## src/rtl/mcu_spi_pkg.sv

```systemverilog
// Shared defaults, fill word and frame-state encoding for the MCU SPI transmit path.
package mcu_spi_pkg;

  localparam int DATA_W_DEF     = 16;
  localparam int FIFO_DEPTH_DEF = 4;
  localparam int ACK_LEVEL_DEF  = 1;
  localparam int BIT_CNT_W_DEF  = $clog2(DATA_W_DEF);

  localparam logic [DATA_W_DEF-1:0] FILL_WORD = '0;

  typedef enum logic [1:0] {
    ST_DISARMED,
    ST_IDLE,
    ST_SHIFT
  } frame_state_e;

  function automatic int bit_cnt_w(input int data_w);
    return (data_w > 1) ? $clog2(data_w) : 1;
  endfunction

endpackage

```

## src/rtl/mcu_spi_tx_fifo.sv

```systemverilog
// Synchronous first-word-fall-through transmit FIFO with occupancy count.
module mcu_spi_tx_fifo
  import mcu_spi_pkg::*;
#(
  parameter int DATA_W     = DATA_W_DEF,
  parameter int FIFO_DEPTH = FIFO_DEPTH_DEF
) (
  input  logic                            clk,
  input  logic                            reset,
  input  logic [DATA_W-1:0]               wr_data,
  input  logic                            wr_valid,
  output logic                            wr_ready,
  input  logic                            rd_en,
  output logic [DATA_W-1:0]               rd_data,
  output logic                            empty,
  output logic [$clog2(FIFO_DEPTH+1)-1:0] count
);

  localparam int PTR_W = (FIFO_DEPTH > 1) ? $clog2(FIFO_DEPTH) : 1;
  localparam int CNT_W = $clog2(FIFO_DEPTH+1);

  logic [DATA_W-1:0] mem [FIFO_DEPTH];
  logic [PTR_W-1:0]  wr_ptr;
  logic [PTR_W-1:0]  rd_ptr;
  logic              push;
  logic              pop;

  assign wr_ready = (count != CNT_W'(FIFO_DEPTH));
  assign empty    = (count == '0);
  assign push     = wr_valid && wr_ready;
  assign pop      = rd_en && !empty;
  assign rd_data  = mem[rd_ptr];

  function automatic logic [PTR_W-1:0] ptr_inc(input logic [PTR_W-1:0] p);
    return (p == PTR_W'(FIFO_DEPTH-1)) ? '0 : p + PTR_W'(1);
  endfunction

  always_ff @(posedge clk) begin
    if (push) mem[wr_ptr] <= wr_data;
  end

  always_ff @(posedge clk) begin
    if (reset) begin
      wr_ptr <= '0;
      rd_ptr <= '0;
      count  <= '0;
    end else begin
      if (push) wr_ptr <= ptr_inc(wr_ptr);
      if (pop)  rd_ptr <= ptr_inc(rd_ptr);
      case ({push, pop})
        2'b10:   count <= count + CNT_W'(1);
        2'b01:   count <= count - CNT_W'(1);
        default: count <= count;
      endcase
    end
  end

endmodule

```

## src/rtl/mcu_spi_tx.sv

```systemverilog
// MCU-facing SPI mode-0 transmitter: synchronizes SCLK/CS/REQ, shifts FIFO words out MSB first.
// Optional sticky underrun flag is built only when MCU_SPI_TX_UNDERRUN_EN is defined.
//
// state       | meaning
// ST_DISARMED | after reset; waits for CS seen high so a held-low CS cannot start a frame
// ST_IDLE     | CS high, waiting for CS falling edge
// ST_SHIFT    | frame active; SCLK falling edges shift or load the next word
module mcu_spi_tx
  import mcu_spi_pkg::*;
#(
  parameter int DATA_W     = DATA_W_DEF,
  parameter int FIFO_DEPTH = FIFO_DEPTH_DEF,
  parameter int ACK_LEVEL  = ACK_LEVEL_DEF
) (
  input  logic              clk,
  input  logic              reset,
  input  logic [DATA_W-1:0] src_data,
  input  logic              src_valid,
  output logic              src_ready,
  input  logic              mcu_sclk,
  input  logic              mcu_cs,
  input  logic              mcu_req,
  output logic              mcu_ack,
  output logic              mcu_miso,
  output logic              mcu_miso_oe,
  output logic              underrun
);

  localparam int CNT_W  = bit_cnt_w(DATA_W);
  localparam int FCNT_W = $clog2(FIFO_DEPTH+1);
  localparam logic [DATA_W-1:0] FILL = DATA_W'(FILL_WORD);

  // bits [1:0] are the synchronizer, bit [2] holds the previous synchronized value
  logic [2:0]        sclk_sync;
  logic [2:0]        cs_sync;
  logic [1:0]        req_sync;
  logic              sclk_fall;
  logic              cs_fall;
  logic              cs_rise;

  frame_state_e      state_q;
  frame_state_e      state_nxt;
  logic              load;
  logic              shift;
  logic [DATA_W-1:0] shreg;
  logic [CNT_W-1:0]  bit_cnt;
  logic              oe_q;
  logic              ack_q;

  logic [DATA_W-1:0] fifo_data;
  logic              fifo_empty;
  logic [FCNT_W-1:0] fifo_cnt;

  mcu_spi_tx_fifo #(
    .DATA_W     (DATA_W),
    .FIFO_DEPTH (FIFO_DEPTH)
  ) u_fifo (
    .clk      (clk),
    .reset    (reset),
    .wr_data  (src_data),
    .wr_valid (src_valid),
    .wr_ready (src_ready),
    .rd_en    (load),
    .rd_data  (fifo_data),
    .empty    (fifo_empty),
    .count    (fifo_cnt)
  );

  assign sclk_fall = sclk_sync[2] && !sclk_sync[1];
  assign cs_fall   = cs_sync[2] && !cs_sync[1];
  assign cs_rise   = !cs_sync[2] && cs_sync[1];

  always_ff @(posedge clk) begin
    if (reset) begin
      sclk_sync <= '0;
      cs_sync   <= '0;
      req_sync  <= '0;
    end else begin
      sclk_sync <= {sclk_sync[1:0], mcu_sclk};
      cs_sync   <= {cs_sync[1:0], mcu_cs};
      req_sync  <= {req_sync[0], mcu_req};
    end
  end

  always_ff @(posedge clk) begin
    if (reset) state_q <= ST_DISARMED;
    else       state_q <= state_nxt;
  end

  always_comb begin
    state_nxt = state_q;
    load      = 1'b0;
    shift     = 1'b0;
    case (state_q)
      ST_DISARMED: if (cs_sync[1]) state_nxt = ST_IDLE;
      ST_IDLE: begin
        if (cs_fall) begin
          state_nxt = ST_SHIFT;
          load      = 1'b1;
        end
      end
      ST_SHIFT: begin
        if (cs_rise) begin
          state_nxt = ST_IDLE;
        end else if (sclk_fall) begin
          // last bit of the word: reload instead of shifting for gapless bursts
          if (bit_cnt == CNT_W'(DATA_W-1)) load  = 1'b1;
          else                             shift = 1'b1;
        end
      end
      default: state_nxt = ST_DISARMED;
    endcase
  end

  always_ff @(posedge clk) begin
    if (reset) begin
      shreg   <= '0;
      bit_cnt <= '0;
      oe_q    <= 1'b0;
      ack_q   <= 1'b0;
    end else begin
      if (load) begin
        shreg   <= fifo_empty ? FILL : fifo_data;
        bit_cnt <= '0;
      end else if (shift) begin
        shreg   <= {shreg[DATA_W-2:0], 1'b0};
        bit_cnt <= bit_cnt + CNT_W'(1);
      end else if (cs_rise && state_q == ST_SHIFT) begin
        shreg   <= '0;
        bit_cnt <= '0;
      end
      oe_q  <= (state_q != ST_DISARMED) && !cs_sync[1];
      ack_q <= req_sync[1] && (ack_q || (fifo_cnt >= FCNT_W'(ACK_LEVEL)));
    end
  end

  assign mcu_miso    = shreg[DATA_W-1];
  assign mcu_miso_oe = oe_q;
  assign mcu_ack     = ack_q;

`ifdef MCU_SPI_TX_UNDERRUN_EN
  logic underrun_q;

  always_ff @(posedge clk) begin
    if (reset)                  underrun_q <= 1'b0;
    else if (load && fifo_empty) underrun_q <= 1'b1;
  end

  assign underrun = underrun_q;
`else
  assign underrun = 1'b0;
`endif

endmodule

```

## config.mk

```make
export PLATFORM = asap7
export DESIGN_NAME = mcu_spi_tx
export DESIGN_NICKNAME = d
export VERILOG_FILES = /design/src/rtl/mcu_spi_pkg.sv /design/src/rtl/mcu_spi_tx_fifo.sv /design/src/rtl/mcu_spi_tx.sv
export SDC_FILE = /design/constraint.sdc
export NUM_CORES = 1
export LEC_CHECK = 0
export ABC_AREA = 0
export ABC_CLOCK_PERIOD_IN_PS = 260
export BUFFER_PORTS_ARGS = -buffer_cell BUFx2_ASAP7_75t_R
export CAP_MARGIN = 20
export CORE_ASPECT_RATIO = 1.75
export CORE_MARGIN = 1
export CORE_UTILIZATION = 63
export CORNER = BC
export CTS_BUF_LIST = BUFx4_ASAP7_75t_R BUFx8_ASAP7_75t_R
export DETAILED_ROUTE_END_ITERATION = 8
export HOLD_SLACK_MARGIN = 3.0
export PLACE_DENSITY = 0.95
export SLEW_MARGIN = 10
export SYNTH_ARGS = -nofsm -noshare
export SYNTH_HDL_FRONTEND = slang
export SYNTH_SLANG_ARGS = --single-unit
```

## constraint.sdc

```tcl
# times in ps, capacitances in fF
create_clock -name clk -period 260 [get_ports clk]
set_clock_uncertainty 20 [all_clocks]
set_input_delay 13 -clock clk [delete_from_list [all_inputs] [get_ports clk]]
set_output_delay 13 -clock clk [all_outputs]
set_load 10 [all_outputs]
```

==> flow_summary.toml, run 1 <==
[power]
sw_frac_of_total_pct = 29.83
p_total_mw = 1.771
p_comb_share_pct = 25.9
p_clk_share_pct = 19.6
powerDensity_nw_per_um2 = 21500
internal_power_mw = 1.242
p_leak_nw = 47.69
switchingPower_mw = 0.5283
p_seq_share_pct = 54.6
ir_drop_mv = 6.543

[detailed_routing]
avgViaCountPerCell = 6.544
post_drt_wl_per_cell_um = 1.736
dr.pass1.iters = 4
route.detailed.drc = 0
vias = 4862
ant_nets = 0
top_layer = "M5"
wl_m4_um = 76
wl_m3_um = 737
drt-m2-wl_um = 437
drt_iter0_drc = 111
wirelength_mm = 1.290

[placed_design]
dpl.hpwl_um = 781.2
place_ws_ps = 31.71
portBuffers = 25
gp_congestion = 0.6006

[synth]
yosysTopAreaCell = "DFFHQNx1"
ys_top_cells_by_area = "DFFHQNx1 (44%), NOR2x1 (9.1%), AO21x1 (8.5%)"
yosys_warnings = 1
netlist_area_um2 = 69.90
seq_area_frac_synth_pct = 43.80
ys_seq_elements = 105
async_flop_share_pct = 0
synthDistinctLibCells = 33
synth.avg_cell_area_um2 = 0.1342
postSynthCellCount = 521
synthFlopType = "DFFHQNx1"
yosysTopAreaCellShare_pct = 43.80
synth_nets = 543
synthMostInstantiatedCell = "DFFHQNx1"
ys_top_cells_by_count = "DFFHQNx1 (105), NOR2x1 (73), AO21x1 (68), INVx1 (52), OA211x2 (37)"

[critical_path]
crit_chain = "NAND2x1 > OA21x2 > AND3x1 > BUFx6f > NOR2x1 > AO21x1 > BUFx2"
cp-start-kind = "flop"
crit_type = "reg2reg"
crit_cells = 7
cp_slowest_cell = "DFFHQNx1"
cp.required_ps = 291
critPathTopFamily = "simple AND/OR/NAND/NOR gates"
cp.arrival_ps = 269
crit_buf_inv = 2
critPathMaxFanout = 16
rr_worst_depth = 7
worstSetupEndpointType = "flop"
ff2ff_setup_slack_ps = 22
max_stage_delay_ps = 54

[clock_network]
clock_sinks = 105
cts_buffers = 9
cts.htree.levels = 3
cts_resized = 0
clock_latency_ps = 51
cts-root-buf = "BUFx4"
clk_pin_slew_worst_paths_ps = 25
cts_setup_buffers = 0
cts_tree = "done"
clock_path_buffers = 2
ctsHoldBuffers = 101

[floorplanning]
num_rows = 51
coreArea_um2 = 108.6
io_pins = 27
dieArea_um2 = 158.7
start_util_pct = 64.38
die_y_um = 15.93
chipWidth_um = 9.962

[timing]
fin_ws_ps = 21.70
tns_ps = 0
period_share_pct = 91.65
clock.fmax_mhz = 4196
setup_viol = 0
period_needed_ps = 238.3
slew_violations = 0
rsz0062_at_grt = "no"
relSlewSlack_pct = 70.68
tightest_slew_ps = 93.83
hold_violations = 0

[finish]
area_growth_pct = 17.85
diodes = 0
layout.nets = 658
drive_gt1_share_pct = 38.53

[grt]
gr-total-overflow = 0
grt_usage_pct = 10.32
grt_pass1_wl_mm = 2.127
grt_max_degree = 49
grt_pass1_vias = 4774

[run]
cap_viol_max_count = 0

[worst_hold_path]
hp-class = "in2reg"
holdPathStages = 6

[status]
status = "finished clean"
[worst reg2reg max path, stage delays in order, from the launching register on]
cell      delay [ps]
DFFHQNx1          54
NAND2x1           25
OA21x2            32
AND3x1            42
BUFx6f            26
NOR2x1            12
AO21x1            16
BUFx2             13
[flip-flops by register name, summed over array words and instances (netlist names), named ones only]
name,count
bit_cnt,4
cs_sync,3
mcu_ack,1
mcu_miso_oe,1
req_sync,2
sclk_sync,3
shreg,16
state_q,2
u_fifo.count,3
u_fifo.mem,64
u_fifo.rd_ptr,2
u_fifo.wr_ptr,2
[through the flow]
step | utilization [%] | instance area, µm² | cells | hold WS, ps
after floorplan | - | 69.90 | 521 | -4.847
after global placement | 67.08 | 72.83 | 625 | 7.003
after detailed placement | 67.08 | 72.83 | 625 | 6.948
after CTS | 75.81 | 82.30 | 742 | 3.485
after global routing | 75.88 | 82.38 | 743 | 3.511
final | 75.88 | 82.38 | 743 | 4.970
[power groups by stage]
stage	clock network, mW	registers, mW	logic, mW
6_report	0.347	0.966	0.458
4_1_cts	0.344	0.964	0.447
5_1_grt	0.363	0.975	0.476
3_3_place_gp	0	0.986	0.372
2_1_floorplan	0	0.979	0.352
3_5_place_dp	0	0.988	0.382
[metal layers]
layer / up-vias / track usage, %
M7: - / 0
M6: 0 / 0
M5: 0 / 3.303
M4: 36 / 2.186
M3: 219 / 24.42
M2: 2613 / 19.52
M1: 1994 / -
[final timing paths]
kind | end | startpoint
hold / removal | u_fifo.mem[2][3] | src_data[3]
hold reg to reg | req_sync[1] | req_sync[0]
setup reg to reg | u_fifo.mem[1][6] | u_fifo.count[1]
setup / recovery | u_fifo.mem[1][6] | u_fifo.count[1]
[cell families after synthesis]
group,count (synthesis),synth area share [%]
AND/OR/NAND/NOR,154,20.05
XOR/XNOR,4,0.9178
other,1,0.06258
AO/OA/AOI/OAI,171,27.64
buffers and inverters,86,7.530
flip-flops,105,43.80
[layout by cell type, fill, tap and decap left out, drive strengths merged]
| cell | Yosys | routed |
|---|---|---|
| BUF | 33 | 147 |
| DFFHQN | 105 | 105 |
| NOR2 | 73 | 73 |
| AO21 | 68 | 68 |
| INV | 53 | 57 |
| OA211 | 37 | 37 |
| NAND2 | 36 | 36 |
| OA21 | 24 | 24 |
| OAI21 | 16 | 16 |
| AND2 | 14 | 14 |
| AOI221 | 14 | 14 |
| AND3 | 13 | 13 |
| OR3 | 5 | 5 |
| OR2 | 4 | 4 |
| OR4 | 4 | 4 |
| AOI21 | 4 | 4 |
| XNOR2 | 4 | 4 |
| AND4 | 2 | 2 |
| OA31 | 2 | 2 |
| AND5 | 2 | 2 |
| CKINVDC | 0 | 2 |
| AO211 | 1 | 1 |
| AO22 | 1 | 1 |
| AO32 | 1 | 1 |
| OR5 | 1 | 1 |
| OA222 | 1 | 1 |
| AOI211 | 1 | 1 |
| OA22 | 1 | 1 |
| TIELO | 1 | 1 |
[area by class of cell]
type / instances / area, µm²
clock buffer: 10 / 1.094
clock inverter: 6 / 1.021
fill: 422 / 26.19
inverter: 53 / 2.333
multi-input combinational: 329 / 33.97
sequential: 105 / 30.63
tap: 102 / 2.974
tie: 1 / 0.04374
timing repair buffer: 137 / 10.31
Power figures use the tool's default switching activity.
==> run 2, diff against run 1 <==
ABC_AREA = 1   (was 0)
==> flow_summary.toml, run 2 <==
[status]
status = "finished clean"

[grt]
gr-total-overflow = 0
grt_pass1_wl_mm = 2.179
grt_pass1_vias = 4766
grt_max_degree = 33
grt_usage_pct = 10.57

[synth]
async_flop_share_pct = 0
synthMostInstantiatedCell = "DFFHQNx1"
ys_top_cells_by_area = "DFFHQNx1 (44%), AO21x1 (13%), OA21x2 (7.0%)"
yosys_warnings = 1
postSynthCellCount = 515
netlist_area_um2 = 69.84
seq_area_frac_synth_pct = 43.84
synth_nets = 537
ys_seq_elements = 105
yosysTopAreaCell = "DFFHQNx1"
synthFlopType = "DFFHQNx1"
synthDistinctLibCells = 29
synth.avg_cell_area_um2 = 0.1356
ys_top_cells_by_count = "DFFHQNx1 (105), AO21x1 (101), NOR2x1 (52), OA21x2 (48), NAND2x1 (47)"
yosysTopAreaCellShare_pct = 43.84

[finish]
multi_input_area_um2 = 34.64
final_cell_mix = "BUFx2 (130), DFFHQNx1 (105), AO21x1 (101), NOR2x1 (52), OA21x2 (48)"
largest-register = "u_fifo.mem"
final_common_cell = "BUFx2"
area_growth_pct = 18.25
drive_gt1_share_pct = 37.60
largest_reg_flops = 64
reg_top3 = "u_fifo.mem x64, shreg x16, bit_cnt x4"
layout.nets = 658
diodes = 0
fillers = 439
fin_util_pct = 76.07
ff_latch_area_um2 = 30.62
fin_area_um2 = 82.58

[critical_path]
cp-start-kind = "flop"
cp.required_ps = 291
critPathMaxFanout = 32
ff2ff_setup_slack_ps = 18
rr_worst_depth = 10
reg2reg_to = "u_fifo.mem[2][11]"
crit_type = "reg2reg"
r2r_start = "u_fifo.count[0]"
worstSetupEndpointType = "flop"
cp.arrival_ps = 273

[placed_design]
gp_congestion = 0.5472
portBuffers = 25
dpl.hpwl_um = 810.9
postPlaceCellArea_um2 = 72.87

[worst_hold_path]
worstHoldStart = "src_data[14]"
hp-class = "in2reg"
holdPathStages = 6
holdPathEnd = "u_fifo.mem[3][14]"

[timing]
relSlewSlack_pct = 70.92
slew_violations = 0
tightest_slew_ps = 93.05
clock.fmax_mhz = 4132
setup_viol = 0
tns_ps = 0
period_share_pct = 93.07
hold_violations = 0
rsz0062_at_grt = "no"
period_needed_ps = 242.0

[clock_network]
ctsHoldBuffers = 105
clock_latency_ps = 52
clock_path_buffers = 2
clk_pin_slew_worst_paths_ps = 24
cts_setup_buffers = 0
cts_resized = 0
cts_buffers = 9
cts-root-buf = "BUFx4"
cts_tree = "done"
cts.htree.levels = 3
clock_sinks = 105

[detailed_routing]
post_drt_wl_per_cell_um = 1.729
wl_m4_um = 103
ant_nets = 0
wl_m3_um = 743
route.detailed.drc = 0
avgViaCountPerCell = 6.483
vias = 4817
wirelength_mm = 1.285
dr.pass1.iters = 4
drt-m2-wl_um = 409
drt_iter0_drc = 125

[power]
p_total_mw = 1.604
p_clk_share_pct = 20.9
powerDensity_nw_per_um2 = 19420
ir_drop_mv = 5.812
p_leak_nw = 49.42
internal_power_mw = 1.144
switchingPower_mw = 0.4591
sw_frac_of_total_pct = 28.63
p_seq_share_pct = 55.6
p_comb_share_pct = 23.4

[floorplanning]
die_y_um = 15.93
chipWidth_um = 9.958
num_rows = 51
dieArea_um2 = 158.6
coreArea_um2 = 108.6
start_util_pct = 64.33
io_pins = 27

[run]
cap_viol_max_count = 0
run 2: cell count changes after synthesis, sizes merged, moves of 19 or more:
cell   delta
AO21     +34
OA211    -34
AOI21    +32
INV      -24
OA21     +24
NAND2    +19
run 2: worst max-delay path by stage:
stage | startpoint | endpoint | slack (ps) | depth (start not counted)
floorplan | u_fifo.count[0] | u_fifo.mem[1][10] | 29 | 8
global placement | state_q[1] | shreg[0] | 35 | 9
detailed placement | cs_sync[1] | shreg[6] | 28 | 7
CTS | u_fifo.count[0] | u_fifo.mem[0][7] | 26 | 10
global route | u_fifo.count[0] | u_fifo.mem[2][11] | 14 | 10
finish | u_fifo.count[0] | u_fifo.mem[2][11] | 18 | 10
run 2: worst max-delay path, stage by stage (launching register included):
cell and delay [ps]:
DFFHQNx1 55, NAND2x2 20, INVx2 11, NAND2x2 11
AND2x4 20, NAND2x2 11, NOR2x2 9, BUFx6f 20
NOR2x1 14, AO21x1 18, BUFx2 14
run 2: power by group through the flow:
stage / logic [mW] / registers, mW / clock network (mW)
after floorplan: 0.282 / 0.905 / 0
after global placement: 0.300 / 0.911 / 0
after detailed placement: 0.306 / 0.914 / 0
after CTS: 0.369 / 0.890 / 0.335
after global routing: 0.391 / 0.899 / 0.352
final: 0.376 / 0.892 / 0.336
run 2: metrics by stage:
stage	instances	hold slack, ps	setup slack (ps)
4_1_cts	743	4.051	25.73
2_1_floorplan	515	-4.847	29.08
3_3_place_gp	622	7.096	34.91
3_5_place_dp	622	6.855	28.24
5_1_grt	743	3.961	14.45
6_report	743	4.891	18.01
run 2: layout make-up:
type | instances | area share [%]
inverter | 29 | 1.660
multi-input combinational | 348 | 41.95
timing repair buffer | 142 | 13.17
clock buffer | 10 | 1.236
tap | 102 | 3.602
tie | 1 | 0.05297
sequential | 105 | 37.08
clock inverter | 6 | 1.254
run 2: layer usage:
| metal | vias to the layer above | share of wire (%) | global-route usage, % |
|---|---|---|---|
| M5 | 0 | 2.3 | 2.714 |
| M3 | 274 | 58 | 24.98 |
| M4 | 31 | 8.0 | 2.109 |
| M1 | 1958 | - | - |
| M7 | - | 0 | 0 |
| M6 | 0 | 0 | 0 |
| M2 | 2554 | 32 | 20.71 |
run 2: cells by family after synthesis:
logic type / count (synthesis) / share of synthesized area [%]
buffers and inverters: 61 / 6.493
other: 1 / 0.06263
AND/OR/NAND/NOR: 135 / 19.12
AO/OA/AOI/OAI: 212 / 30.25
flip-flops: 105 / 43.84
XOR/XNOR: 1 / 0.2296
==> run 3, diff against run 2 <==
ABC_CLOCK_PERIOD_IN_PS = 280   (was 260)
CAP_MARGIN = 10   (was 20)
CORE_ASPECT_RATIO = unset   (was 1.75)
CORE_UTILIZATION = 64   (was 63)
clock period = 280 ps   (was 260 ps; I/O delays follow)
==> flow_summary.toml, run 3 (synthesis results as in run 2) <==
[floorplanning]
num_rows = 38
die_y_um = 12.45
start_util_pct = 65.65
dieArea_um2 = 154.9
chipWidth_um = 12.45
io_pins = 27
coreArea_um2 = 106.4

[power]
p_comb_share_pct = 23.3
powerDensity_nw_per_um2 = 18390
p_total_mw = 1.491
p_seq_share_pct = 55.7
ir_drop_mv = 6.722
p_leak_nw = 49.12
p_clk_share_pct = 21.0
sw_frac_of_total_pct = 28.22
switchingPower_mw = 0.4208
internal_power_mw = 1.070

[grt]
grt_pass1_vias = 4912
grt_pass1_wl_mm = 2.359
gr-total-overflow = 0
grt_usage_pct = 12.09
grt_max_degree = 33

[placed_design]
dpl.hpwl_um = 779.5
postPlaceCellArea_um2 = 71.97
portBuffers = 25
gp_congestion = 0.5441

[timing]
clock.fmax_mhz = 3944
rsz0062_at_grt = "no"
period_share_pct = 90.55
period_needed_ps = 253.5
tns_ps = 0
hold_violations = 0
tightest_slew_ps = 97.64
relSlewSlack_pct = 69.49
slew_violations = 0
setup_viol = 0

[clock_network]
clock_path_buffers = 2
cts_buffers = 9
clock_latency_ps = 50
cts_tree = "done"
clk_pin_slew_worst_paths_ps = 23
clock_sinks = 105
cts.htree.levels = 3
cts_resized = 0
cts-root-buf = "BUFx4"

[critical_path]
cp.arrival_ps = 284
max_stage_delay_ps = 56
cp.required_ps = 310
critPathMaxFanout = 14
crit_type = "reg2reg"
worstSetupEndpointType = "flop"
crit_chain = "NAND2x2 > INVx2 > NAND2x2 > AND2x4 > NAND2x2 > NOR2x2 > BUFx3 > NOR2x1 > AO21x1 > BUFx2"
cp-start-kind = "flop"
crit_buf_inv = 3
critPathTopFamily = "simple AND/OR/NAND/NOR gates"
crit_top_cell = "NAND2x2"
cp_slowest_cell = "DFFHQNx1"

[finish]
final_cell_mix = "BUFx2 (128), DFFHQNx1 (105), AO21x1 (101), NOR2x1 (52), OA21x2 (48)"
layout.nets = 655
area_growth_pct = 16.12
largest_reg_flops = 64
drive_gt1_share_pct = 37.30
fin_area_um2 = 81.09
final_common_cell = "BUFx2"
reg_top3 = "u_fifo.mem x64, shreg x16, bit_cnt x4"
fillers = 382
largest-register = "u_fifo.mem"
diodes = 0

[detailed_routing]
drt_iter0_drc = 112
avgViaCountPerCell = 7.080
dr.pass1.iters = 4
vias = 5055
route.detailed.drc = 0
wirelength_mm = 1.481
ant_nets = 0
post_drt_wl_per_cell_um = 2.074

[run]
cap_viol_max_count = 0

[worst_hold_path]
hp-class = "in2reg"

[status]
status = "finished clean"
run 3: worst paths after layout:
path	depth (start not counted)	start	slack [ps]	end
min reg2reg	1	cs_sync[0]	14	cs_sync[1]
min	6	src_data[3]	8	u_fifo.mem[3][3]
max	10	u_fifo.count[0]	26	u_fifo.mem[2][14]
max reg2reg	10	u_fifo.count[0]	26	u_fifo.mem[2][14]
run 3: what timing repair did:
action,CTS,global route
hold buffers,103,0
hold endpoints to repair,82,0
setup buffers,0,0
setup endpoints to repair,0,0
run 3: layer usage:
metal | up-vias | track usage [%] | share of wire [%] | routed length (µm)
M3 | 372 | 26.96 | 54 | 797
M4 | 55 | 3.184 | 11 | 161
M7 | - | 0 | 0 | 0
M5 | 0 | 3.974 | 3.6 | 54
M2 | 2676 | 24.44 | 32 | 468
M1 | 1952 | - | - | -
M6 | 0 | 0 | 0 | 0
run 3: final cells by class:
type | instances | area (µm²) | area share (%)
clock buffers | 11 | 1.268 | 1.564
clock inverters | 5 | 0.3499 | 0.4315
inverters | 29 | 1.371 | 1.690
multi-input cells | 348 | 34.64 | 42.72
flip-flops and latches | 105 | 30.62 | 37.76
well taps | 76 | 2.216 | 2.733
tie cells | 1 | 0.04374 | 0.05394
repair buffers | 139 | 10.59 | 13.05
run 3: metrics by stage:
step           util (%)  cells  worst slack [ps]  hold WS, ps
4_1_cts           76.23    714             35.12        6.239
5_1_grt           76.23    714             21.65        7.230
3_5_place_dp      67.65    595             45.27        7.888
2_1_floorplan         -    515             49.08       -3.847
6_report          76.23    714             26.47        7.604
3_3_place_gp      67.65    595             50.72        7.732
run 3: worst reg2reg max path: stages, from the launching register on:
cell and delay (ps):
DFFHQNx1 56, NAND2x2 22, INVx2 11, NAND2x2 12
AND2x4 21, NAND2x2 14, NOR2x2 28, BUFx3 31
NOR2x1 11, AO21x1 16, BUFx2 13
run 3: power by group through the flow:
| stage | logic [mW] | clock network, mW | registers [mW] |
|---|---|---|---|
| detailed placement | 0.284 | 0 | 0.848 |
| finish | 0.348 | 0.313 | 0.831 |
| global route | 0.360 | 0.325 | 0.835 |
| CTS | 0.337 | 0.307 | 0.826 |
| floorplan | 0.262 | 0 | 0.840 |
| global placement | 0.278 | 0 | 0.846 |
